Note: the PDK is modified. The flow below ran on IHP SG13G2 with a modified .lib file, in which the cells' delays, pin capacitances and power were randomly rescaled. The results are therefore not those of the original IHP SG13G2. The other PDK files (.lef, .gds, wire RC) are unchanged.

`config.mk`:
```
export PLATFORM = ihp-sg13g2
export DESIGN_NAME = logic_capture_controller_flat
export DESIGN_NICKNAME = d
export VERILOG_FILES = /design/src/rtl/logic_capture_controller_if.sv /design/src/rtl/logic_capture_controller.sv /design/src/flat_wrapper.sv
export SDC_FILE = /design/constraint.sdc
export NUM_CORES = 1
export LEC_CHECK = 0
export BUFFER_PORTS_ARGS = -buffer_cell sg13g2_buf_2
export CELL_PAD_IN_SITES_DETAIL_PLACEMENT = 0
export CELL_PAD_IN_SITES_GLOBAL_PLACEMENT = 1
export CORE_MARGIN = 20
export CORE_UTILIZATION = 28
export CTS_BUF_LIST = sg13g2_buf_16
export DETAILED_ROUTE_END_ITERATION = 16
export GPL_TIMING_DRIVEN = 0
export LIB_FILES = /design/modified/sg13g2_stdcell_typ_1p20V_25C.lib
export PLACE_DENSITY = 0.59
export SLEW_MARGIN = 10
export SYNTH_ARGS = -nofsm -noshare
export SYNTH_HDL_FRONTEND = slang
export SYNTH_SLANG_ARGS = --single-unit
```
`constraint.sdc`:
```
create_clock -name clk -period 2.2 [get_ports clk]
set_input_delay 0.33 -clock clk [delete_from_list [all_inputs] [get_ports clk]]
set_output_delay 0.33 -clock clk [all_outputs]
set_load 0.01 [all_outputs]
```
`src/rtl/logic_capture_controller_if.sv`:
```
// Register bus, trigger-unit configuration and sample-buffer write port of the capture controller.
// master = CPU / sample source side, slave = controller.
interface logic_capture_controller_if #(
  parameter int SAMPLE_WIDTH   = 8,
  parameter int ADDR_WIDTH     = 10,
  parameter int REG_ADDR_WIDTH = 4
);
  logic [REG_ADDR_WIDTH-1:0] regAddr;
  logic [31:0]               regWrData;
  logic                      regWrEn;
  logic [31:0]               regRdData;
  logic                      sampleValid;
  logic                      triggerDetected;
  logic [SAMPLE_WIDTH-1:0]   activeChannels;
  logic [7:0]                edgeChannel;
  logic                      edgeType;
  logic                      edgeTriggerEnabled;
  logic [SAMPLE_WIDTH-1:0]   desiredPattern;
  logic [SAMPLE_WIDTH-1:0]   dontCareChannels;
  logic                      patternTriggerEnabled;
  logic                      bufWrEn;
  logic [ADDR_WIDTH-1:0]     bufWrAddr;
  logic                      captureDone;

  modport master (
    output regAddr, regWrData, regWrEn, sampleValid, triggerDetected,
    input  regRdData, activeChannels, edgeChannel, edgeType, edgeTriggerEnabled,
           desiredPattern, dontCareChannels, patternTriggerEnabled,
           bufWrEn, bufWrAddr, captureDone
  );

  modport slave (
    input  regAddr, regWrData, regWrEn, sampleValid, triggerDetected,
    output regRdData, activeChannels, edgeChannel, edgeType, edgeTriggerEnabled,
           desiredPattern, dontCareChannels, patternTriggerEnabled,
           bufWrEn, bufWrAddr, captureDone
  );
endinterface

```
`src/rtl/logic_capture_controller.sv`:
```
// Capture controller: CPU register file, trigger configuration and capture sequencer
// writing into a circular sample buffer of depth 2**ADDR_WIDTH.
//   state   | meaning
//   IDLE    | no capture running
//   PREFILL | filling PRE_COUNT pre-trigger samples, trigger ignored
//   ARMED   | circular writes, waiting for a qualified trigger
//   POST    | writing POST_COUNT samples after the trigger sample
//   DONE    | capture complete, captureDone high, no writes
module logic_capture_controller #(
  parameter int SAMPLE_WIDTH   = 8,
  parameter int ADDR_WIDTH     = 10,
  parameter int REG_ADDR_WIDTH = 4
) (
  input logic                     clk,
  input logic                     reset,
  logic_capture_controller_if.slave bus
);

  typedef enum logic [2:0] {IDLE, PREFILL, ARMED, POST, DONE} state_t;

  localparam logic [REG_ADDR_WIDTH-1:0] A_CONTROL = REG_ADDR_WIDTH'(0);
  localparam logic [REG_ADDR_WIDTH-1:0] A_ACTIVE  = REG_ADDR_WIDTH'(1);
  localparam logic [REG_ADDR_WIDTH-1:0] A_EDGE    = REG_ADDR_WIDTH'(2);
  localparam logic [REG_ADDR_WIDTH-1:0] A_PATTERN = REG_ADDR_WIDTH'(3);
  localparam logic [REG_ADDR_WIDTH-1:0] A_DONTCARE= REG_ADDR_WIDTH'(4);
  localparam logic [REG_ADDR_WIDTH-1:0] A_PATEN   = REG_ADDR_WIDTH'(5);
  localparam logic [REG_ADDR_WIDTH-1:0] A_PRE     = REG_ADDR_WIDTH'(6);
  localparam logic [REG_ADDR_WIDTH-1:0] A_POST    = REG_ADDR_WIDTH'(7);
  localparam logic [REG_ADDR_WIDTH-1:0] A_STATUS  = REG_ADDR_WIDTH'(8);
  localparam logic [REG_ADDR_WIDTH-1:0] A_TRIG    = REG_ADDR_WIDTH'(9);

  state_t                  state;
  logic [SAMPLE_WIDTH-1:0] activeReg, patternReg, dontCareReg;
  logic [9:0]              edgeReg;
  logic                    patternEnReg;
  logic [ADDR_WIDTH-1:0]   preCountReg, postCountReg;
  logic [ADDR_WIDTH-1:0]   preLatched, postLatched, preCnt, postCnt, ptr, trigAddr;
  logic                    aborted, captureDoneReg;
  logic [ADDR_WIDTH:0]     preNext, postNext;
  logic                    ctrlWr, startCmd, abortCmd;
  logic [5:0]              statusBits;

  assign ctrlWr   = bus.regWrEn && (bus.regAddr == A_CONTROL);
  assign startCmd = ctrlWr && bus.regWrData[0];
  assign abortCmd = ctrlWr && bus.regWrData[1];

  // One extra bit so a count of 2**ADDR_WIDTH-1 compares without wrapping.
  assign preNext  = {1'b0, preCnt}  + {{ADDR_WIDTH{1'b0}}, 1'b1};
  assign postNext = {1'b0, postCnt} + {{ADDR_WIDTH{1'b0}}, 1'b1};

  always_ff @(posedge clk or negedge reset) begin
    if (!reset) begin
      activeReg    <= '0;
      edgeReg      <= '0;
      patternReg   <= '0;
      dontCareReg  <= '0;
      patternEnReg <= 1'b0;
      preCountReg  <= '0;
      postCountReg <= '0;
    end else if (bus.regWrEn) begin
      case (bus.regAddr)
        A_ACTIVE:   activeReg    <= bus.regWrData[SAMPLE_WIDTH-1:0];
        A_EDGE:     edgeReg      <= bus.regWrData[9:0];
        A_PATTERN:  patternReg   <= bus.regWrData[SAMPLE_WIDTH-1:0];
        A_DONTCARE: dontCareReg  <= bus.regWrData[SAMPLE_WIDTH-1:0];
        A_PATEN:    patternEnReg <= bus.regWrData[0];
        A_PRE:      preCountReg  <= bus.regWrData[ADDR_WIDTH-1:0];
        A_POST:     postCountReg <= bus.regWrData[ADDR_WIDTH-1:0];
        default: ;
      endcase
    end
  end

  always_ff @(posedge clk or negedge reset) begin
    if (!reset) begin
      state          <= IDLE;
      preLatched     <= '0;
      postLatched    <= '0;
      preCnt         <= '0;
      postCnt        <= '0;
      ptr            <= '0;
      trigAddr       <= '0;
      aborted        <= 1'b0;
      captureDoneReg <= 1'b0;
    end else if (abortCmd && state != IDLE) begin
      state          <= IDLE;
      aborted        <= 1'b1;
      captureDoneReg <= 1'b0;
    end else begin
      case (state)
        IDLE, DONE: begin
          // Start together with abort in IDLE: abort wins and is a no-op there.
          if (startCmd && !abortCmd) begin
            ptr            <= '0;
            preCnt         <= '0;
            aborted        <= 1'b0;
            captureDoneReg <= 1'b0;
            preLatched     <= preCountReg;
            postLatched    <= postCountReg;
            state          <= (preCountReg == '0) ? ARMED : PREFILL;
          end
        end
        PREFILL: begin
          if (bus.sampleValid) begin
            ptr    <= ptr + ADDR_WIDTH'(1);
            preCnt <= preCnt + ADDR_WIDTH'(1);
            if (preNext == {1'b0, preLatched}) state <= ARMED;
          end
        end
        ARMED: begin
          if (bus.sampleValid) begin
            ptr <= ptr + ADDR_WIDTH'(1);
            if (bus.triggerDetected) begin
              trigAddr <= ptr;
              postCnt  <= '0;
              if (postLatched == '0) begin
                state          <= DONE;
                captureDoneReg <= 1'b1;
              end else begin
                state <= POST;
              end
            end
          end
        end
        POST: begin
          if (bus.sampleValid) begin
            ptr     <= ptr + ADDR_WIDTH'(1);
            postCnt <= postCnt + ADDR_WIDTH'(1);
            if (postNext == {1'b0, postLatched}) begin
              state          <= DONE;
              captureDoneReg <= 1'b1;
            end
          end
        end
        default: state <= IDLE;
      endcase
    end
  end

  assign statusBits = {aborted, state == DONE, state == POST, state == ARMED,
                       state == PREFILL, state == IDLE};

  always_comb begin
    bus.regRdData = '0;
    case (bus.regAddr)
      A_ACTIVE:   bus.regRdData[SAMPLE_WIDTH-1:0] = activeReg;
      A_EDGE:     bus.regRdData[9:0]              = edgeReg;
      A_PATTERN:  bus.regRdData[SAMPLE_WIDTH-1:0] = patternReg;
      A_DONTCARE: bus.regRdData[SAMPLE_WIDTH-1:0] = dontCareReg;
      A_PATEN:    bus.regRdData[0]                = patternEnReg;
      A_PRE:      bus.regRdData[ADDR_WIDTH-1:0]   = preCountReg;
      A_POST:     bus.regRdData[ADDR_WIDTH-1:0]   = postCountReg;
      A_STATUS:   bus.regRdData[5:0]              = statusBits;
      A_TRIG:     bus.regRdData[ADDR_WIDTH-1:0]   = trigAddr;
      default: ;
    endcase
  end

  assign bus.activeChannels        = activeReg;
  assign bus.edgeChannel           = edgeReg[7:0];
  assign bus.edgeType              = edgeReg[8];
  assign bus.edgeTriggerEnabled    = edgeReg[9];
  assign bus.desiredPattern        = patternReg;
  assign bus.dontCareChannels      = dontCareReg;
  assign bus.patternTriggerEnabled = patternEnReg;
  assign bus.bufWrEn     = bus.sampleValid && (state == PREFILL || state == ARMED || state == POST);
  assign bus.bufWrAddr   = ptr;
  assign bus.captureDone = captureDoneReg;

endmodule

```
`src/flat_wrapper.sv`:
```
// flat-port wrapper written by rule: the top's interface ports become plain ports
module logic_capture_controller_flat 
#(
  parameter int SAMPLE_WIDTH   = 8,
  parameter int ADDR_WIDTH     = 10,
  parameter int REG_ADDR_WIDTH = 4
)
  (clk, reset, bus_regAddr, bus_regWrData, bus_regWrEn, bus_sampleValid, bus_triggerDetected, bus_regRdData, bus_activeChannels, bus_edgeChannel, bus_edgeType, bus_edgeTriggerEnabled, bus_desiredPattern, bus_dontCareChannels, bus_patternTriggerEnabled, bus_bufWrEn, bus_bufWrAddr, bus_captureDone);
  logic_capture_controller_if #(.SAMPLE_WIDTH(SAMPLE_WIDTH), .ADDR_WIDTH(ADDR_WIDTH), .REG_ADDR_WIDTH(REG_ADDR_WIDTH)) bus_i ();
  input logic clk;
  input logic reset;
  input wire logic [$bits(bus_i.regAddr)-1:0] bus_regAddr;
  input wire logic [$bits(bus_i.regWrData)-1:0] bus_regWrData;
  input wire logic [$bits(bus_i.regWrEn)-1:0] bus_regWrEn;
  input wire logic [$bits(bus_i.sampleValid)-1:0] bus_sampleValid;
  input wire logic [$bits(bus_i.triggerDetected)-1:0] bus_triggerDetected;
  output wire logic [$bits(bus_i.regRdData)-1:0] bus_regRdData;
  output wire logic [$bits(bus_i.activeChannels)-1:0] bus_activeChannels;
  output wire logic [$bits(bus_i.edgeChannel)-1:0] bus_edgeChannel;
  output wire logic [$bits(bus_i.edgeType)-1:0] bus_edgeType;
  output wire logic [$bits(bus_i.edgeTriggerEnabled)-1:0] bus_edgeTriggerEnabled;
  output wire logic [$bits(bus_i.desiredPattern)-1:0] bus_desiredPattern;
  output wire logic [$bits(bus_i.dontCareChannels)-1:0] bus_dontCareChannels;
  output wire logic [$bits(bus_i.patternTriggerEnabled)-1:0] bus_patternTriggerEnabled;
  output wire logic [$bits(bus_i.bufWrEn)-1:0] bus_bufWrEn;
  output wire logic [$bits(bus_i.bufWrAddr)-1:0] bus_bufWrAddr;
  output wire logic [$bits(bus_i.captureDone)-1:0] bus_captureDone;
  assign bus_i.regAddr = bus_regAddr;
  assign bus_i.regWrData = bus_regWrData;
  assign bus_i.regWrEn = bus_regWrEn;
  assign bus_i.sampleValid = bus_sampleValid;
  assign bus_i.triggerDetected = bus_triggerDetected;
  assign bus_regRdData = bus_i.regRdData;
  assign bus_activeChannels = bus_i.activeChannels;
  assign bus_edgeChannel = bus_i.edgeChannel;
  assign bus_edgeType = bus_i.edgeType;
  assign bus_edgeTriggerEnabled = bus_i.edgeTriggerEnabled;
  assign bus_desiredPattern = bus_i.desiredPattern;
  assign bus_dontCareChannels = bus_i.dontCareChannels;
  assign bus_patternTriggerEnabled = bus_i.patternTriggerEnabled;
  assign bus_bufWrEn = bus_i.bufWrEn;
  assign bus_bufWrAddr = bus_i.bufWrAddr;
  assign bus_captureDone = bus_i.captureDone;
  logic_capture_controller #(.SAMPLE_WIDTH(SAMPLE_WIDTH), .ADDR_WIDTH(ADDR_WIDTH), .REG_ADDR_WIDTH(REG_ADDR_WIDTH)) u_core (.clk(clk), .reset(reset), .bus(bus_i));
endmodule
```
`ihp-sg13g2_excerpts/config.mk`:
```
# Some lines of ihp-sg13g2/config.mk
# A value set with ?= is a default, which the design's own settings replace.
export DONT_USE_CELLS += \
sg13g2_lgcp_1 \
sg13g2_sighold \
sg13g2_slgcp_1 \
sg13g2_dfrbp_2
export IO_PLACER_V ?= Metal2
export IO_PLACER_H ?= Metal3
export MIN_ROUTING_LAYER    ?= Metal2
export MAX_ROUTING_LAYER    ?= Metal5
```
`ihp-sg13g2_excerpts/tech.lef`:
```
# Some lines of ihp-sg13g2/lef/sg13g2_tech.lef
LAYER Metal2
  TYPE ROUTING ;
  DIRECTION VERTICAL ;
  PITCH 0.48 ;
  WIDTH 0.20 ;
END Metal2
LAYER Metal3
  TYPE ROUTING ;
  DIRECTION HORIZONTAL ;
  PITCH 0.42 ;
  WIDTH 0.20 ;
END Metal3
LAYER Metal4
  TYPE ROUTING ;
  DIRECTION VERTICAL ;
  PITCH 0.48 ;
  WIDTH 0.20 ;
END Metal4
LAYER Metal5
  TYPE ROUTING ;
  DIRECTION HORIZONTAL ;
  PITCH 0.42 ;
  WIDTH 0.20 ;
END Metal5
# Some lines of ihp-sg13g2/lef/sg13g2_stdcell.lef
SITE CoreSite
  CLASS CORE ;
  SIZE 0.48 BY 3.78 ;
END CoreSite
```
`ihp-sg13g2_excerpts/setRC.tcl`:
```
# Some lines of ihp-sg13g2/setRC.tcl
# kohm/um and pF/um, for estimates until the routed wires are extracted.
set_layer_rc -layer Metal2 -resistance 2.53519E-03 -capacitance 1.69121E-04
set_layer_rc -layer Metal3 -resistance 1.54329E-03 -capacitance 1.82832E-04
set_layer_rc -layer Metal4 -resistance 6.31424E-04 -capacitance 1.66454E-04
set_layer_rc -layer Metal5 -resistance 6.84051E-04 -capacitance 8.57431E-05
set_wire_rc -signal -resistance 2.07259E-03 -capacitance 1.73072E-04
set_wire_rc -clock -resistance 2.48603E-03 -capacitance 1.44812E-04
```
`ihp-sg13g2_excerpts/modified/cells.lib`:
```
/* modified .lib: these are not the original PDK's values */
/* Excerpt of the modified library that the flow read. Cells: for some kinds of gate, the type with
   the most instances after synthesis (run 1). Some cells of the worst setup path after synthesis
   (run 1) are included. Some of that path's arcs have their delay table, with only the index points
   near the path's slews and loads. Of an arc's conditions, only those that set its delay on the
   path are kept. The other tables are samples, cut to their first index points. Other cells,
   attributes and tables are omitted. */
/* /design/modified/sg13g2_stdcell_typ_1p20V_25C.lib (modified) */
library (sg13g2_stdcell_typ_1p20V_25C) {
  delay_model : table_lookup;
  capacitive_load_unit (1,pf);
  leakage_power_unit : "1pW";
  time_unit : "1ns";
  voltage_unit : "1V";
  nom_voltage : 1.2;
  power_lut_template (POWER_7x7ds1) {
    variable_1 : input_transition_time;
    variable_2 : total_output_net_capacitance;
  }
  lu_table_template (TIMING_DELAY_7x7ds1) {
    variable_1 : input_net_transition;
    variable_2 : total_output_net_capacitance;
  }
  power_lut_template (passive_POWER_7x1ds1) {
    variable_1 : input_transition_time;
  }
  cell (sg13g2_a22oi_1) {
    area : 10.8486;
    cell_leakage_power : 134.699;
    pin (Y) {
      direction : "output";
      function : "!((A1*A2)+(B1*B2))";
      timing () {
        related_pin : "A1";
        timing_sense : negative_unate;
        timing_type : combinational;
        cell_rise (TIMING_DELAY_7x7ds1) {
          index_1 ("0.0186, 0.0966");
          index_2 ("0.001, 0.0234, 0.039");
          values ( \
            "0.05029, 0.172562, 0.256439", \
            "0.076286, 0.203536, 0.287761" \
          );
        }
      }
    }
    pin (A1) {
      direction : "input";
      capacitance : 0.00294843;
      rise_capacitance : 0.00292654;
      fall_capacitance : 0.00297032;
    }
    pin (A2) {
      direction : "input";
      capacitance : 0.00294091;
      rise_capacitance : 0.00298971;
      fall_capacitance : 0.00289211;
    }
    pin (B1) {
      direction : "input";
      capacitance : 0.00288598;
      rise_capacitance : 0.0030163;
      fall_capacitance : 0.00275567;
    }
    pin (B2) {
      direction : "input";
      capacitance : 0.00286462;
      rise_capacitance : 0.00292485;
      fall_capacitance : 0.0028044;
    }
  }
  cell (sg13g2_and2_1) {
    area : 9.072;
    cell_leakage_power : 103.208;
    pin (X) {
      direction : "output";
      function : "(A*B)";
    }
    pin (A) {
      direction : "input";
      capacitance : 0.00226288;
      rise_capacitance : 0.00226449;
      fall_capacitance : 0.00226126;
    }
    pin (B) {
      direction : "input";
      capacitance : 0.00225715;
      rise_capacitance : 0.00230465;
      fall_capacitance : 0.00220964;
    }
  }
  cell (sg13g2_and4_1) {
    area : 14.5152;
    pin (X) {
      direction : "output";
      function : "(A*B*C*D)";
      timing () {
        related_pin : "D";
        timing_sense : positive_unate;
        timing_type : combinational;
        cell_fall (TIMING_DELAY_7x7ds1) {
          index_1 ("0.0186, 0.0966");
          index_2 ("0.001, 0.0234");
          values ( \
            "0.0807988, 0.144739", \
            "0.123508, 0.187974" \
          );
        }
      }
    }
    pin (A) {
      direction : "input";
      capacitance : 0.0021091;
      rise_capacitance : 0.0020972;
      fall_capacitance : 0.00212099;
    }
    pin (B) {
      direction : "input";
      capacitance : 0.00222125;
      rise_capacitance : 0.00225193;
      fall_capacitance : 0.00219057;
    }
    pin (C) {
      direction : "input";
      capacitance : 0.00221716;
      rise_capacitance : 0.00225612;
      fall_capacitance : 0.00217819;
    }
    pin (D) {
      direction : "input";
      capacitance : 0.00222424;
      rise_capacitance : 0.00227161;
      fall_capacitance : 0.00217687;
    }
  }
  cell (sg13g2_buf_1) {
    area : 7.2576;
    cell_leakage_power : 99.2853;
    pin (X) {
      direction : "output";
      function : "A";
    }
    pin (A) {
      direction : "input";
      capacitance : 0.00153911;
      rise_capacitance : 0.00155906;
      fall_capacitance : 0.00151915;
    }
  }
  cell (sg13g2_buf_4) {
    area : 14.5152;
    pin (X) {
      direction : "output";
      function : "A";
      timing () {
        related_pin : "A";
        timing_sense : positive_unate;
        timing_type : combinational;
        cell_rise (TIMING_DELAY_7x7ds1) {
          index_1 ("0.0186, 0.0966, 0.174");
          index_2 ("0.001, 0.0936");
          values ( \
            "0.105585, 0.218243", \
            "0.167717, 0.282137", \
            "0.211683, 0.329788" \
          );
        }
      }
    }
    pin (A) {
      direction : "input";
      capacitance : 0.00251746;
      rise_capacitance : 0.00262426;
      fall_capacitance : 0.00241067;
    }
  }
  cell (sg13g2_dfrbpq_1) {
    area : 48.9888;
    cell_leakage_power : 546.252;
    pin (Q) {
      direction : "output";
      function : "IQ";
      timing () {
        related_pin : "CLK";
        timing_sense : non_unate;
        timing_type : rising_edge;
        cell_rise (TIMING_DELAY_7x7ds1) {
          index_1 ("0.0186, 0.0966, 0.174");
          index_2 ("0.001, 0.0234, 0.039");
          values ( \
            "0.157875, 0.223772, 0.267521", \
            "0.195822, 0.262299, 0.306165", \
            "0.221748, 0.288102, 0.331958" \
          );
        }
      }
    }
    pin (CLK) {
      direction : "input";
      capacitance : 0.00243732;
      rise_capacitance : 0.00261303;
      fall_capacitance : 0.00223232;
      internal_power () {
        rise_power (passive_POWER_7x1ds1) {
          index_1 ("0.0186, 0.0966, 0.174");
          values ( \
            "0.00950025, 0.00916803, 0.00919073" \
          );
        }
      }
    }
    pin (D) {
      direction : "input";
      capacitance : 0.00124927;
      rise_capacitance : 0.00124039;
      fall_capacitance : 0.00125815;
    }
    pin (RESET_B) {
      direction : "input";
      capacitance : 0.00447626;
      rise_capacitance : 0.004485;
      fall_capacitance : 0.00446897;
    }
    ff (IQ,IQN) {
      clear : "RESET_B'";
      clocked_on : "CLK";
      next_state : "D";
    }
  }
  cell (sg13g2_inv_1) {
    area : 5.4432;
    cell_leakage_power : 68.0435;
    pin (Y) {
      direction : "output";
      function : "!(A)";
      timing () {
        related_pin : "A";
        timing_sense : negative_unate;
        timing_type : combinational;
        cell_rise (TIMING_DELAY_7x7ds1) {
          index_1 ("0.0186, 0.0966, 0.174");
          index_2 ("0.001, 0.0234, 0.039");
          values ( \
            "0.0195365, 0.0806521, 0.12173", \
            "0.0378417, 0.12101, 0.163725", \
            "0.0469863, 0.152978, 0.200675" \
          );
        }
      }
    }
    pin (A) {
      direction : "input";
      capacitance : 0.00255203;
      rise_capacitance : 0.00259809;
      fall_capacitance : 0.00250598;
    }
  }
  cell (sg13g2_mux2_1) {
    area : 18.144;
    cell_leakage_power : 184.754;
    pin (X) {
      direction : "output";
      function : "(!S*A0)+(S*A1)";
      timing () {
        related_pin : "S";
        timing_sense : negative_unate;
        timing_type : combinational;
        when : "(A0 * !A1)";
        cell_fall (TIMING_DELAY_7x7ds1) {
          index_1 ("0.0186, 0.0966");
          index_2 ("0.001, 0.0234");
          values ( \
            "0.188506, 0.27837", \
            "0.233909, 0.323676" \
          );
        }
      }
      internal_power () {
        related_pin : "S";
        rise_power (POWER_7x7ds1) {
          index_1 ("0.0186, 0.0966");
          index_2 ("0.001, 0.0234");
          values ( \
            "0.00717065, 0.00747132", \
            "0.00709849, 0.00738392" \
          );
        }
      }
    }
    pin (A0) {
      direction : "input";
      capacitance : 0.00214102;
      rise_capacitance : 0.00217372;
      fall_capacitance : 0.00210832;
    }
    pin (A1) {
      direction : "input";
      capacitance : 0.00222115;
      rise_capacitance : 0.00225371;
      fall_capacitance : 0.00218859;
    }
    pin (S) {
      direction : "input";
      capacitance : 0.00388874;
      rise_capacitance : 0.00392437;
      fall_capacitance : 0.0038531;
    }
  }
  cell (sg13g2_nand2_1) {
    area : 7.2576;
    cell_leakage_power : 77.1833;
    pin (Y) {
      direction : "output";
      function : "!(A*B)";
      timing () {
        related_pin : "A";
        timing_sense : negative_unate;
        timing_type : combinational;
        cell_rise (TIMING_DELAY_7x7ds1) {
          index_1 ("0.0186, 0.0966, 0.174");
          index_2 ("0.001, 0.0234");
          values ( \
            "0.0209006, 0.0799115", \
            "0.0402092, 0.119152", \
            "0.049845, 0.150243" \
          );
        }
      }
    }
    pin (A) {
      direction : "input";
      capacitance : 0.00216445;
      rise_capacitance : 0.00219573;
      fall_capacitance : 0.00213317;
    }
    pin (B) {
      direction : "input";
      capacitance : 0.00223359;
      rise_capacitance : 0.00232202;
      fall_capacitance : 0.00214515;
    }
  }
  cell (sg13g2_nor2_1) {
    area : 7.2576;
    cell_leakage_power : 80.4358;
    pin (Y) {
      direction : "output";
      function : "!(A+B)";
    }
    pin (A) {
      direction : "input";
      capacitance : 0.00279743;
      rise_capacitance : 0.00277121;
      fall_capacitance : 0.00282365;
    }
    pin (B) {
      direction : "input";
      capacitance : 0.00268554;
      rise_capacitance : 0.00275335;
      fall_capacitance : 0.00261771;
    }
  }
  cell (sg13g2_nor2_2) {
    area : 10.8864;
    pin (Y) {
      direction : "output";
      function : "!(A+B)";
      timing () {
        related_pin : "A";
        timing_sense : negative_unate;
        timing_type : combinational;
        cell_fall (TIMING_DELAY_7x7ds1) {
          index_1 ("0.0186, 0.0966");
          index_2 ("0.001, 0.0234");
          values ( \
            "0.0231719, 0.0498006", \
            "0.0479121, 0.0901267" \
          );
        }
      }
    }
    pin (A) {
      direction : "input";
      capacitance : 0.00533905;
      rise_capacitance : 0.00529699;
      fall_capacitance : 0.00538112;
    }
    pin (B) {
      direction : "input";
      capacitance : 0.00515597;
      rise_capacitance : 0.00529103;
      fall_capacitance : 0.00502091;
    }
  }
  cell (sg13g2_o21ai_1) {
    area : 9.072;
    cell_leakage_power : 70.9184;
    pin (Y) {
      direction : "output";
      function : "!((A1+A2)*B1)";
      timing () {
        related_pin : "A1";
        timing_sense : negative_unate;
        timing_type : combinational;
        cell_rise (TIMING_DELAY_7x7ds1) {
          index_1 ("0.0186, 0.0966");
          index_2 ("0.001, 0.0234");
          values ( \
            "0.0802098, 0.268352", \
            "0.114418, 0.307238" \
          );
        }
      }
      internal_power () {
        related_pin : "B1";
        rise_power (POWER_7x7ds1) {
          index_1 ("0.0186, 0.0966, 0.174");
          index_2 ("0.001, 0.0234, 0.039");
          values ( \
            "0.00165709, 0.00215961, 0.00215215", \
            "0.00150703, 0.00192866, 0.00196679", \
            "0.00165211, 0.00178712, 0.00192054" \
          );
        }
      }
    }
    pin (A1) {
      direction : "input";
      capacitance : 0.00269724;
      rise_capacitance : 0.00277134;
      fall_capacitance : 0.00262314;
    }
    pin (A2) {
      direction : "input";
      capacitance : 0.00267248;
      rise_capacitance : 0.00282203;
      fall_capacitance : 0.00252293;
    }
    pin (B1) {
      direction : "input";
      capacitance : 0.0025677;
      rise_capacitance : 0.0026397;
      fall_capacitance : 0.00249571;
    }
  }
  cell (sg13g2_or3_1) {
    area : 12.7008;
    cell_leakage_power : 99.9769;
    pin (X) {
      direction : "output";
      function : "(A+B+C)";
      timing () {
        related_pin : "B";
        timing_sense : positive_unate;
        timing_type : combinational;
        cell_fall (TIMING_DELAY_7x7ds1) {
          index_1 ("0.0186, 0.0966");
          index_2 ("0.001, 0.0234, 0.039");
          values ( \
            "0.199847, 0.316827, 0.375855", \
            "0.243784, 0.361182, 0.420847" \
          );
        }
      }
    }
    pin (A) {
      direction : "input";
      capacitance : 0.00199756;
      rise_capacitance : 0.0020057;
      fall_capacitance : 0.00198942;
    }
    pin (B) {
      direction : "input";
      capacitance : 0.00194628;
      rise_capacitance : 0.00197457;
      fall_capacitance : 0.00191798;
    }
    pin (C) {
      direction : "input";
      capacitance : 0.00185037;
      rise_capacitance : 0.00192453;
      fall_capacitance : 0.00177622;
    }
  }
  cell (sg13g2_tielo) {
    area : 7.2576;
    cell_leakage_power : 34.7088;
    pin (L_LO) {
      direction : "output";
      function : "0";
    }
  }
  cell (sg13g2_xnor2_1) {
    area : 14.5152;
    cell_leakage_power : 200.61;
    pin (Y) {
      direction : "output";
      function : "!(A^B)";
      timing () {
        related_pin : "A";
        timing_sense : non_unate;
        timing_type : combinational;
        cell_rise (TIMING_DELAY_7x7ds1) {
          index_1 ("0.0186, 0.0966");
          index_2 ("0.001, 0.0234, 0.039");
          values ( \
            "0.0848579, 0.290807, 0.431101", \
            "0.127823, 0.340989, 0.481851" \
          );
        }
      }
    }
    pin (A) {
      direction : "input";
      capacitance : 0.00421634;
      rise_capacitance : 0.00424124;
      fall_capacitance : 0.00419145;
    }
    pin (B) {
      direction : "input";
      capacitance : 0.00381623;
      rise_capacitance : 0.00383221;
      fall_capacitance : 0.00380026;
    }
  }
}
```
(results with the modified .lib)
After elaboration in Yosys (flattened, before gate mapping). Cells that the tools add are included.

Bits in registers: 120. Bits in latches: 0. Memory bits (writable): 0. ROM bits: 0. Memories: 0.

Add/subtract/negate cells: 5. Multiply operators: 0. Divide/modulo/power cells: 0. Magnitude comparators: 0. Eq/ne operators: 29. Shifts and indexed selects: 0. Muxes and demuxes: 34. Bitwise operators: 1. Reduce and logical (&&, ||, !) cells: 37.

Operators with widths (count): $mux 10 (6); $pmux 10 s2 (3); $pmux 5 s8 (1); $add 10x1->10 const B (3); $mux 3 (9); $add 10x1->11 const B (2); $eq 11x10->1 (2); $ne 3x3->1 const B (7); $logic_not 10->1 (2); $eq 4x3->1 const B (4); $reduce_and 2->1 (8); $pmux 2 s7 (1); $reduce_and 7->1 (2); $pmux 3 s4 (1); $reduce_and 4->1 (3); $reduce_bool 2->1 (5); $mux 1 (9); $pmux 1 s9 (1); $eq 4x2->1 const B (2); $eq 4x4->1 const B (2); $ne 2x2->1 const B (4); $pmux 2 s4 (1); $eq 3x2->1 const B (2); $logic_and 1x1->1 (6); 18 further kinds (20).

Depth between registers and ports, before layout. Gate-level depths: netlist (run 1).

Depth in word-level cells: 8. Depth in mapped cells: 11. Mapped depth without buffers: 7.

Worst setup path after synthesis (run 1). OpenSTA, ideal clock, no wires.

Path type: input -> register. Start: in bus_regAddr[0]. End: reg u_core.trigAddr[0]. Library setup time: 0.128 ns. Arrival: 1.519 ns. Required time: 2.072 ns. Path slack: 0.553 ns. Stages: 9. Buffers on the path: 4. Cell sequence: buf_4 > nor2_2 > and4_1 > buf_8 > or3_1 > buf_2 > nor2_1 > buf_4 > mux2_1.

Longest elaborated chain between the ends: 6.

RTL lines: from (decl) (line flat_wrapper.sv:12) `input wire logic [$bits(bus_i.regAddr)-1:0] bus_regAddr;`; $logic_not 4->1 (line logic_capture_controller.sv:43) `assign ctrlWr = bus.regWrEn && (bus.regAddr == A_CONTROL);`; $logic_and 1x1->1 (line logic_capture_controller.sv:43); $logic_and 1x1->1 (line logic_capture_controller.sv:45) `assign abortCmd = ctrlWr && bus.regWrData[1];`; $logic_and 1x1->1 (line logic_capture_controller.sv:85) `end else if (abortCmd && state != IDLE) begin`; $not 1->1 (no line); $reduce_and 4->1 (no line); to (signal assigned) (line logic_capture_controller.sv:114) `trigAddr <= ptr;`; to (decl) (line logic_capture_controller.sv:37) `logic [ADDR_WIDTH-1:0] preLatched, postLatched, preCnt, postCnt, ptr, trigAddr;`.

No other way between the ends. A chain may end at the register's enable or synchronous reset.

Final worst setup path (run 1).
Start: in bus_regWrData[1]. End: reg u_core.trigAddr[0].

Longest elaborated chain between the ends: 4.

RTL lines: from (decl) (line flat_wrapper.sv:13) `input wire logic [$bits(bus_i.regWrData)-1:0] bus_regWrData;`; $logic_and 1x1->1 (line logic_capture_controller.sv:45); $logic_and 1x1->1 (line logic_capture_controller.sv:85); $not 1->1 (no line); $reduce_and 4->1 (no line).

No other way between the ends.

Use of the excerpt's cells after synthesis (run 1).
Cells by type: dfrbpq_1 (count 120, total area 5878.7 um^2); mux2_1 (count 103, total area 1868.8 um^2); o21ai_1 (count 54, total area 489.9 um^2); buf_1 (count 51, total area 370.1 um^2); nor2_1 (count 36, total area 261.3 um^2); a22oi_1 (count 34, total area 368.9 um^2); nand2_1 (count 33, total area 239.5 um^2); and2_1 (count 15, total area 136.1 um^2); inv_1 (count 15, total area 81.6 um^2); xnor2_1 (count 8, total area 116.1 um^2); and4_1 (count 5, total area 72.6 um^2); buf_4 (count 5, total area 72.6 um^2); or3_1 (count 4, total area 50.8 um^2); nor2_2 (count 2, total area 21.8 um^2); tielo (count 1, total area 7.3 um^2); types not in the excerpt (23) (count 186, total area 2389.6 um^2); all cells (count 672, total area 12425.5 um^2).

Worst setup path after synthesis (run 1), arc by arc. OpenSTA, ideal clock, no wires.

Path type: input -> register. Input arrival: 0.3300 ns.

Arc by arc: buf_4 (arc A->X, edges rise->rise, input transition 0.0000 ns, fanout 8, load 0.0212 pF, cell delay 0.1152 ns, arrival at the output 0.4452 ns); nor2_2 (arc A->Y, edges rise->fall, input transition 0.0560 ns, fanout 5, load 0.0109 pF, cell delay 0.0502 ns, arrival at the output 0.4954 ns); and4_1 (arc D->X, edges fall->fall, input transition 0.0344 ns, fanout 1, load 0.0057 pF, cell delay 0.1029 ns, arrival at the output 0.5983 ns); buf_8 (arc A->X, edges fall->fall, input transition 0.0347 ns, fanout 10, load 0.0286 pF, cell delay 0.1199 ns, arrival at the output 0.7182 ns); or3_1 (arc B->X, edges fall->fall, input transition 0.0399 ns, fanout 1, load 0.0018 pF, cell delay 0.2158 ns, arrival at the output 0.9340 ns); buf_2 (arc A->X, edges fall->fall, input transition 0.0483 ns, fanout 3, load 0.0110 pF, cell delay 0.1316 ns, arrival at the output 1.0657 ns); nor2_1 (arc B->Y, edges fall->rise, input transition 0.0463 ns, fanout 1, load 0.0026 pF, cell delay 0.0524 ns, arrival at the output 1.1181 ns); buf_4 (arc A->X, edges rise->rise, input transition 0.0450 ns, fanout 10, load 0.0392 pF, cell delay 0.1734 ns, arrival at the output 1.2915 ns); mux2_1 (arc S->X, edges rise->fall, input transition 0.0837 ns, fanout 1, load 0.0013 pF, cell delay 0.2274 ns, arrival at the output 1.5189 ns).

Arrival: 1.5189 ns. Required time: 2.0722 ns. Path slack: 0.5532 ns.

(results with the modified .lib)
==> impl_metrics.tcl, run 1 <==
set metrics [dict create \
    wl_metal3_um 12900 \
    die_height_um 251 \
    grt_pass1_vias 5751 \
    critical_path.startpoint "bus_regWrData[1]" \
    rr_startpoint "u_core.state[0]" \
    tapcell.inserted 0 \
    synth_seq_cells 120 \
    layout.cells.most_common "sg13g2_dfrbpq_1" \
    tritoncts.num_buffers 49 \
    worst_r2r_endpoint "u_core.trigAddr[0]" \
    initial_utilization_pct 28.4 \
    worst_path_slowest_cell "sg13g2_mux2_1" \
    yosys-top-cells-area "sg13g2_dfrbpq_1, sg13g2_mux2_1, sg13g2_o21ai_1" \
    worstPathMaxFanout 8 \
    largest_net_degree_at_the_start_of_global_routing 17 \
    drive_gt1_share_pct 21.2 \
    worst-path-buf-inv 7 \
    number_of_clock_sinks 120 \
    cts-root-to-sink-buffers 3 \
    dieWidth_um 251 \
    grt.overflow.total 0 \
    p_clk_share_pct 43.8 \
    commonest_cells_after_routing_fill_and_taps_aside "sg13g2_dfrbpq_1, sg13g2_mux2_1, sg13g2_buf_1" \
    detailed_routing_iteration_count_for_the_pre_antenna_repair_pass 4 \
    synth.lib_cells_used.distinct 38 \
    largest_family_of_logic_cells_by_synthesized_area "multiplexers" \
    min_period_ns 2.07 \
    syn_inst 672 \
    tightestPinTransition_ns 0.421 \
    critical_path.max_stage_delay_ns 0.32 \
    die_area_um2 62800 \
    syn_to_final_growth_pct 28.4 \
    clkSlewWorstSetupHoldPaths_ns 0.03 \
    fp.coreArea_um2 43700 \
    route.metal4.wl_um 823 \
    rows 55 \
    powerDensity_nw_per_um2 563 \
    first_pass_grt_wire_length_um 43500 \
    path_class "in -> reg" \
    post-dp-hpwl_um 22500 \
    worst_ir_drop_vdd_mv 9.13 \
    ys_warn_count 1 \
    power_leakage_nw 1200 \
    synth-compound-area-share_pct 9.71 \
    run_status "finished with violations" \
    share_of_synthesized_area_occupied_by_flip_flops_and_latches_pct 47.3 \
    xor_and_xnor_area_share_after_synthesis_pct 1.75 \
    post_synth.cell_area_avg_um2 18.5 \
    tritoncts "done" \
    max_cap_viol_count 0 \
    io_buffer_count 65 \
    max-slew-margin-rel_pct 83.2 \
    wl_um 29100 \
    drt_drc_violations_left 0 \
    post-layout-total-power_mw 8.99 \
    route.antenna.remaining_nets 0 \
    holdCritPathClass "in -> reg" \
    cts_root_buffer "sg13g2_buf_16" \
    worstRegToRegCells 9 \
    setup.worst_path.end_class "flop" \
    number_of_max_fanout_violations_in_the_final_report 1 \
    post_synthesis_mux_area_share_pct 15.4 \
    seqPwrFrac_pct 36.2 \
    synth.cell_area_um2 12400 \
    worst-endpoint-arrival_ns 2.35 \
    count_of_final_hold_check_violations 0 \
    finalClockSkew_ns 0.00758 \
    p_int_mw 7.12 \
    timing.fmax_ghz 0.483 \
    final_min_period_over_clock_period_pct 94.1 \
    share_comb_of_total_power_pct 19.9 \
    grt_antenna_before_repair 0 \
    critPathRequiredTime_ns 2.48 \
    final_net_count 901 \
    timing.critical_path.cells "buf_2, buf_8, and4_1, buf_8, buf_4, or3_1, buf_2, nor2_1, buf_4, buf_1, mux2_1" \
    maxSlewViolCount 0 \
    clk_latency_ns 0.41 \
    antenna-diode-count 0 \
    finalWeightedCongestion 0.517 \
    grt.total_usage_pct 6.30 \
    post_drt_wl_per_cell_um 33.6 \
    dr.first_iter.drc_count 273 \
    io_pins 120 \
    via_per_inst 6.22 \
    routedLengthmetal2_um 15400 \
    startpoint_type "input port" \
    setup_tns_ns 0 \
    reg2reg_slack_ns 0.19 \
    cpLargestDelayFamily "buffers and inverters" \
    holdWs_ns 0.223 \
    finalSetupViolations 0 \
    timing.critical_path.depth 11 \
    p_switching_mw 1.86 \
    rsz0062_at_grt "no" \
    synth_top_cell_area_share_pct 47.3 \
    p_sw_share_pct 20.7 \
    violations "max-fanout violations" \
    crit_end "u_core.trigAddr[0]" \
    routed-via-count 5387 \
    yosys.area.top_type "sg13g2_dfrbpq_1" \
    simple_gate_fraction_of_synth_area_pct 14.9 \
    cts.htree.levels 5 \
]
[metal layers]
layer	part of all wire, %	vias to the layer above	global-route usage (%)
Metal5	0	-	0.0500
Metal4	2.8	0	0.119
Metal3	44	77	10.1
Metal2	53	2515	15.5
Metal1	-	2795	-
[logic make-up after synthesis]
kind of cell	count (synthesis)
AND/OR/NAND/NOR	202
other	1
flip-flops	120
XOR/XNOR	15
AO/OA/AOI/OAI	120
buffers and inverters	109
multiplexers	105
[area by class of cell]
type                            count  area (µm²)
Tie cell                           22         160
Buffer                             91        1290
Clock inverter                      8        43.5
Multi-Input combinational cell    442        5190
Sequential cell                   120        5880
Inverter                           16        90.7
Fill cell                        2729       27800
Timing Repair Buffer              118        1080
Clock buffer                       49        2220
[stage by stage]
stage | util (%) | cell area, µm² | instances | setup slack [ns]
floorplan | - | 12600 | 693 | 0.553
global placement | 30.1 | 13200 | 758 | -0.497
detailed placement | 30.9 | 13500 | 807 | -0.983
CTS | 36.4 | 15900 | 864 | 0.00207
global route | 36.5 | 16000 | 866 | 0.000446
finish | 36.5 | 16000 | 866 | 0.130
[state kept, by name, indices dropped and copies added, names as in the netlist, 3 cells and up]
signal	count
u_core.bus.bufWrAddr	10
u_core.preCountReg	10
u_core.postLatched	10
u_core.postCnt	10
u_core.postCountReg	10
u_core.edgeReg	10
u_core.preCnt	10
u_core.trigAddr	10
u_core.preLatched	10
u_core.bus.activeChannels	8
u_core.bus.dontCareChannels	8
u_core.bus.desiredPattern	8
u_core.state	3
[worst min-delay path by stage]
stage          slack (ns)                      to              from  cells past startpoint
2_1_floorplan        0.26          u_core.aborted    u_core.aborted                      2
3_3_place_gp         0.31          u_core.aborted    u_core.aborted                      2
3_5_place_dp         0.31          u_core.aborted    u_core.aborted                      2
4_1_cts              0.20  u_core.postCountReg[9]  bus_regWrData[9]                      2
5_1_grt              0.20  u_core.postCountReg[9]  bus_regWrData[9]                      2
6_report             0.22       u_core.edgeReg[9]  bus_regWrData[9]                      2
[power by group through the flow]
stage	Combinational (mW)	Sequential, mW	Clock [mW]
floorplan	1.15	3.24	0
global placement	1.65	3.30	0
detailed placement	1.70	3.29	0
CTS	1.79	3.27	3.97
global route	1.97	3.31	4.09
finish	1.79	3.26	3.94
[timing repair]
action	in CTS	in global routing
hold buffers	0	0
gates resized for setup	25	9
setup buffers	2	3
pin swaps	3	4
endpoints found under the setup margin	34	23
[cells in the mapped netlist (all sizes together)]
| library cell | count |
|---|---|
| dfrbpq | 120 |
| mux2 | 105 |
| buf | 93 |
| o21ai | 54 |
| nor2 | 38 |
| a22oi | 34 |
| nand2 | 34 |
| nand2b | 22 |
| a21oi | 21 |
| nand3 | 20 |
| nand4 | 18 |
| inv | 16 |
| nor3 | 16 |
| and2 | 15 |
| nor2b | 15 |
| xnor2 | 8 |
| a21o | 7 |
| nor4 | 7 |
| xor2 | 7 |
| and4 | 6 |
| or3 | 5 |
| a221oi | 4 |
| or2 | 3 |
| nand3b | 2 |
| and3 | 1 |
| tielo | 1 |
Note: power is estimated with default switching activity, not from simulation.
==> run 2: changes to the inputs <==
CORE_UTILIZATION = 47   (was 28)
PLACE_DENSITY = 0.89   (was 0.59)
REMOVE_ABC_BUFFERS = 1   (was not set)
(results with the modified .lib)
==> run 2 against run 1 <==
The flow still finishes with violations (max-fanout violations). Utilization increased by 21 points. Clock power about the same. Combinational power decreased by 25%. Die area decreased by 35%. Count of clock-buffer cells in the layout unchanged. Worst setup slack improved by 0.00076 ns. Sequential power increased by 2%. Highest routed layer is now Metal5.
==> impl_metrics.tcl, run 2 (same netlist as run 1, synthesis figures left out) <==
set metrics [dict create \
    wl_metal3_um 11200 \
    die_height_um 203 \
    route.metal4.wl_um 1480 \
    final_core_utilization_pct 57.6 \
    worstPathMaxFanout 8 \
    worst_path_slowest_cell "sg13g2_buf_4" \
    grt.overflow.total 0 \
    post-dp-hpwl_um 19700 \
    layout.cells.most_common "sg13g2_dfrbpq_1" \
    startpoint_type "flop" \
    count_of_final_hold_check_violations 0 \
    num-fill-cells 1273 \
    largest_net_degree_at_the_start_of_global_routing 17 \
    share_comb_of_total_power_pct 15.7 \
    routed-via-count 5479 \
    final_net_count 828 \
    dieWidth_um 203 \
    final_min_period_over_clock_period_pct 94.0 \
    critical_path.max_stage_delay_ns 0.24 \
    path_class "reg -> out" \
    hold-path-cell-count 2 \
    first_pass_grt_wire_length_um 40300 \
    number_of_clock_sinks 120 \
    post-layout-total-power_mw 8.63 \
    max-slew-margin-rel_pct 85.4 \
    timing.fmax_ghz 0.483 \
    run_status "finished with violations" \
    finalClockSkew_ns 0.00614 \
    holdCritPathClass "in -> reg" \
    grt_pass1_vias 5460 \
    setup_tns_ns 0 \
    critPathRequiredTime_ns 1.87 \
    p_int_mw 6.78 \
    violations "max-fanout violations" \
    clk_latency_ns 0.40 \
    tightestPinTransition_ns 0.366 \
    cts-root-to-sink-buffers 3 \
    clkSlewWorstSetupHoldPaths_ns 0.03 \
    rows 42 \
    antenna-diode-count 0 \
    worst-path-buf-inv 4 \
    timing.critical_path.cells "buf_8, nor2_2, buf_4, buf_4, nand3_1, nand4_1, buf_2" \
    sequential_cell_area_um2 5880 \
    timing.critical_path.depth 7 \
    fp.coreArea_um2 25800 \
    die_area_um2 41000 \
    layout.cell_area.non_filler_um2 14800 \
    powerDensity_nw_per_um2 582 \
    commonest_cells_after_routing_fill_and_taps_aside "sg13g2_dfrbpq_1, sg13g2_mux2_1, sg13g2_buf_2" \
    worst_ir_drop_vdd_mv 6.81 \
    cts.htree.levels 5 \
    syn_to_final_growth_pct 19.3 \
    routedLengthmetal2_um 14300 \
    p_clk_share_pct 45.8 \
    tritoncts.num_buffers 49 \
    cts_root_buffer "sg13g2_buf_16" \
    rsz0062_at_grt "no" \
    setup.worst_path.end_class "output pin" \
    route.antenna.remaining_nets 0 \
    hold_buffers 0 \
    dr.first_iter.drc_count 490 \
    post_drt_wl_per_cell_um 34.0 \
    number_of_max_fanout_violations_in_the_final_report 1 \
    multi_input_gate_area_in_the_final_layout_um2 5200 \
    placedCellCount 732 \
    finalSetupViolations 0 \
    min_period_ns 2.07 \
    finalWeightedCongestion 0.551 \
    seqPwrFrac_pct 38.5 \
    initial_utilization_pct 48.2 \
    worst-endpoint-arrival_ns 1.74 \
    worstRegToRegCells 9 \
    fin_cells 793 \
    power_leakage_nw 561 \
    tritoncts "done" \
    crit_path_frequent_cell "sg13g2_buf_4" \
    max_cap_viol_count 0 \
    p_switching_mw 1.84 \
    io_buffer_count 75 \
    placedInstanceArea_um2 12400 \
    p_sw_share_pct 21.4 \
    cpLargestDelayFamily "buffers and inverters" \
    drive_gt1_share_pct 19.4 \
    maxSlewViolCount 0 \
    grt.total_usage_pct 8.57 \
    tapcell.inserted 0 \
    via_per_inst 6.91 \
    grt_antenna_before_repair 0 \
    io_pins 120 \
    detailed_routing_iteration_count_for_the_pre_antenna_repair_pass 5 \
    wl_um 27000 \
    drt_drc_violations_left 0 \
]
[run 2: cell types whose count changed in the layout (fill, tap and decap cells not counted), moves of 2 or more]
cell,change
sg13g2_buf_8,-14
sg13g2_nor2_1,-2
sg13g2_buf_16,-9
sg13g2_buf_4,-4
sg13g2_buf_2,-5
sg13g2_buf_1,-41
sg13g2_nor2_2,+2
[run 2: repair_timing]
action | 4_1_cts | 5_1_grt
setup buffers | 4 | 0
pin swaps | 3 | 0
resized for setup | 20 | 9
endpoints found under the setup margin | 57 | 26
gates cloned | 0 | 0
[run 2: worst reg2reg max path, stage by stage (launching register included)]
cell and delay, ns:
sg13g2_dfrbpq_1 0.24, sg13g2_buf_8 0.18, sg13g2_buf_4 0.19, sg13g2_o21ai_1 0.13, sg13g2_or3_1 0.23, sg13g2_buf_1 0.14
sg13g2_buf_2 0.20, sg13g2_nor2_2 0.12, sg13g2_buf_8 0.17, sg13g2_mux2_1 0.23
[run 2: worst paths after layout]
check	start	slack [ns]	endpoint
worst min-delay path	bus_regWrData[9]	0.23	u_core.preCountReg[9]
worst min register to register	u_core.aborted	0.29	u_core.aborted
min in group asynchronous	reset	0.60	u_core.postLatched[2]
max in group asynchronous	reset	0.37	u_core.postCountReg[9]
worst max-delay path	u_core.state[0]	0.13	bus_regRdData[4]
worst max register to register	u_core.state[0]	0.23	u_core.trigAddr[6]
[run 2: power groups by stage]
stage	logic, mW	clock network (mW)	registers [mW]
CTS	1.32	3.97	3.32
global route	1.48	4.07	3.36
floorplan	0.713	0	3.30
finish	1.35	3.95	3.32
global placement	1.09	0	3.38
detailed placement	1.26	0	3.33
[run 2: stage by stage]
step           setup slack, ns  hold WS, ns
2_1_floorplan           0.0959        0.261
3_3_place_gp            -0.849        0.276
3_5_place_dp            -0.852        0.278
4_1_cts                 0.0181        0.205
5_1_grt                 0.0198        0.203
6_report                 0.131        0.225
[run 2: per-layer routing]
layer	vias to the layer above	global-route usage (%)	part of all wire, %
Metal1	2645	-	-
Metal5	-	0	0.22
Metal2	2570	22.3	53
Metal4	9	0.429	5.5
Metal3	255	12.7	41
[run 2: area by class of cell]
class                      instances  share of cell area [%]
timing repair buffer             136                    8.30
tie                               22                    1.08
clock inverter                     8                   0.294
multi-input combinational        442                    35.1
inverter                          16                   0.600
clock buffer                      49                    15.0
sequential                       120                    39.6
==> run 3: changes to the inputs <==
CTS_BUF_LIST = not set   (was sg13g2_buf_16)
(results with the modified .lib)
==> run 3 against run 2 <==
The run still ends with max-fanout violations unresolved. Sequential share of layout area grew 1.8 points. Worst setup slack lost 0.012 ns. Sequential cell count unchanged. Via count decreased by 0.11%. Count of clock-buffer cells in the layout grew 8. Utilization down 2.5 points. Critical path depth is 1 higher. Clock power down 26%. First-iteration DRC count is 1.0% lower. Routed wire length fell by 2.3%. Clock skew increased by 0.0039 ns. Largest cell class unchanged.
==> impl_metrics.tcl, run 3 (same netlist as run 1, synthesis figures left out) <==
set metrics [dict create \
    placedInstanceArea_um2 12400 \
    hold_buffers 0 \
    worst_path_slowest_cell "sg13g2_dfrbpq_2" \
    fp.coreArea_um2 25800 \
    holdCritPathClass "in -> reg" \
    worst-endpoint-arrival_ns 1.75 \
    setup_tns_ns 0 \
    finalClockSkew_ns 0.0101 \
    min_period_ns 2.08 \
    worst_r2r_endpoint "u_core.preCnt[9]" \
    wl_um 26300 \
    io_pins 120 \
    p_switching_mw 1.70 \
    detailed_routing_iteration_count_for_the_pre_antenna_repair_pass 7 \
    setup.worst_path.end_class "output pin" \
    grt_pass1_vias 5400 \
    route.antenna.remaining_nets 0 \
    post_drt_wl_per_cell_um 33.1 \
    path_class "reg -> out" \
    routed-via-count 5473 \
    endpoint_of_the_worst_hold_timing_path "u_core.preCountReg[9]" \
    grt_antenna_before_repair 0 \
    startpoint_type "flop" \
    reg2reg_slack_ns 0.24 \
    sequential_cell_area_um2 5880 \
    placedCellCount 732 \
    critPathRequiredTime_ns 1.87 \
    rr_startpoint "u_core.state[0]" \
    violations "max-fanout violations" \
    clk_latency_ns 0.51 \
    worst_ir_drop_vdd_mv 15.6 \
    dr.first_iter.drc_count 485 \
    post-dp-hpwl_um 19700 \
    p_int_mw 5.89 \
    run_status "finished with violations" \
    cts-root-to-sink-buffers 3 \
    p_sw_share_pct 22.4 \
    layout.cells.most_common "sg13g2_dfrbpq_1" \
    initial_utilization_pct 48.2 \
    max_cap_viol_count 0 \
    via_per_inst 6.88 \
    layout.cell_area.non_filler_um2 14200 \
    seqPwrFrac_pct 43.7 \
    tritoncts.num_buffers 49 \
    powerDensity_nw_per_um2 535 \
    rsz0062_at_grt "no" \
    holdWs_ns 0.109 \
    cts.htree.levels 5 \
    commonest_cells_after_routing_fill_and_taps_aside "sg13g2_dfrbpq_1, sg13g2_mux2_1, sg13g2_buf_2" \
    share_comb_of_total_power_pct 17.9 \
    cts_root_buffer "sg13g2_buf_8" \
    rows 42 \
    io_buffer_count 75 \
    largest_net_degree_at_the_start_of_global_routing 17 \
    first_pass_grt_wire_length_um 39400 \
    tightestPinTransition_ns 0.360 \
    worstRegToRegCells 10 \
    number_of_max_fanout_violations_in_the_final_report 1 \
    finalWeightedCongestion 0.551 \
    power_leakage_nw 563 \
    multi_input_gate_area_in_the_final_layout_um2 5200 \
    timing.critical_path.cells "buf_8, inv_2, buf_4, or3_2, inv_1, a22oi_1, nand4_1, buf_2" \
    grt.total_usage_pct 8.35 \
    dieWidth_um 203 \
    num-fill-cells 1346 \
    die_height_um 203 \
    hold-path-cell-count 2 \
    final_net_count 830 \
    drive_gt1_share_pct 20.4 \
    worstPathMaxFanout 8 \
    final_min_period_over_clock_period_pct 94.6 \
    clkSlewWorstSetupHoldPaths_ns 0.04 \
    critical_path.startpoint "u_core.state[0]" \
    drt_drc_violations_left 0 \
    die_area_um2 41000 \
    count_of_final_hold_check_violations 0 \
    p_clk_share_pct 38.4 \
    critical_path.max_stage_delay_ns 0.20 \
    antenna-diode-count 0 \
    finalSetupViolations 0 \
    hold_start "bus_regWrData[9]" \
    number_of_clock_sinks 120 \
    tritoncts "done" \
    fin_cells 795 \
    grt.overflow.total 0 \
    maxSlewViolCount 0 \
    max-slew-margin-rel_pct 85.6 \
    timing.fmax_ghz 0.481 \
    syn_to_final_growth_pct 14.2 \
    tapcell.inserted 0 \
]
-- run 3: worst max-delay path by stage --
| stage | endpoint | slack (ns) |
|---|---|---|
| floorplan | u_core.bus.bufWrAddr[1] | 0.1 |
| global placement | u_core.bus.bufWrAddr[3] | -0.85 |
| detailed placement | u_core.trigAddr[6] | -0.85 |
| CTS | bus_regRdData[1] | 0.004 |
| global route | bus_regRdData[1] | 0.02 |
| finish | bus_regRdData[1] | 0.12 |
-- run 3: final cells by class --
class / count / share of cell area [%]
clock buffers: 57 / 11.4
inverters: 16 / 0.627
multi-input cells: 442 / 36.6
flip-flops and latches: 120 / 41.4
tie cells: 22 / 1.13
repair buffers: 138 / 8.75
-- run 3: metrics by stage --
stage	setup slack (ns)	util [%]	power [mW]
global route	0.0188	55.1	7.87
finish	0.119	55.1	7.59
global placement	-0.849	46.5	4.47
floorplan	0.0959	-	4.02
detailed placement	-0.852	48.1	4.59
CTS	0.00443	54.8	7.55
-- run 3: what timing repair did --
action,CTS,global route
setup endpoints to repair,44,39
pin swaps,3,2
setup buffers,2,4
resized for setup,18,11
-- run 3: metal layers --
layer / routed length, µm / track usage [%] / vias up
Metal1: - / - / 2651
Metal2: 13800 / 21.7 / 2598
Metal3: 11100 / 12.5 / 216
Metal4: 1410 / 0.257 / 8
Metal5: 15 / 0 / -
-- run 3: power groups by stage --
stage | clock network (mW) | logic (mW) | registers [mW]
after global placement | 0 | 1.09 | 3.38
after CTS | 2.92 | 1.32 | 3.31
after detailed placement | 0 | 1.26 | 3.33
after floorplan | 0 | 0.713 | 3.30
final | 2.92 | 1.36 | 3.31
after global routing | 3.03 | 1.48 | 3.36
-- run 3: critical path: cells and delay by family (launching register included) --
family / cells / cell delay, ns
AND/OR/NAND/NOR: 2 / 0.35
AO/OA/AOI/OAI: 1 / 0.10
buffers and inverters: 5 / 0.60
flip-flops: 1 / 0.20
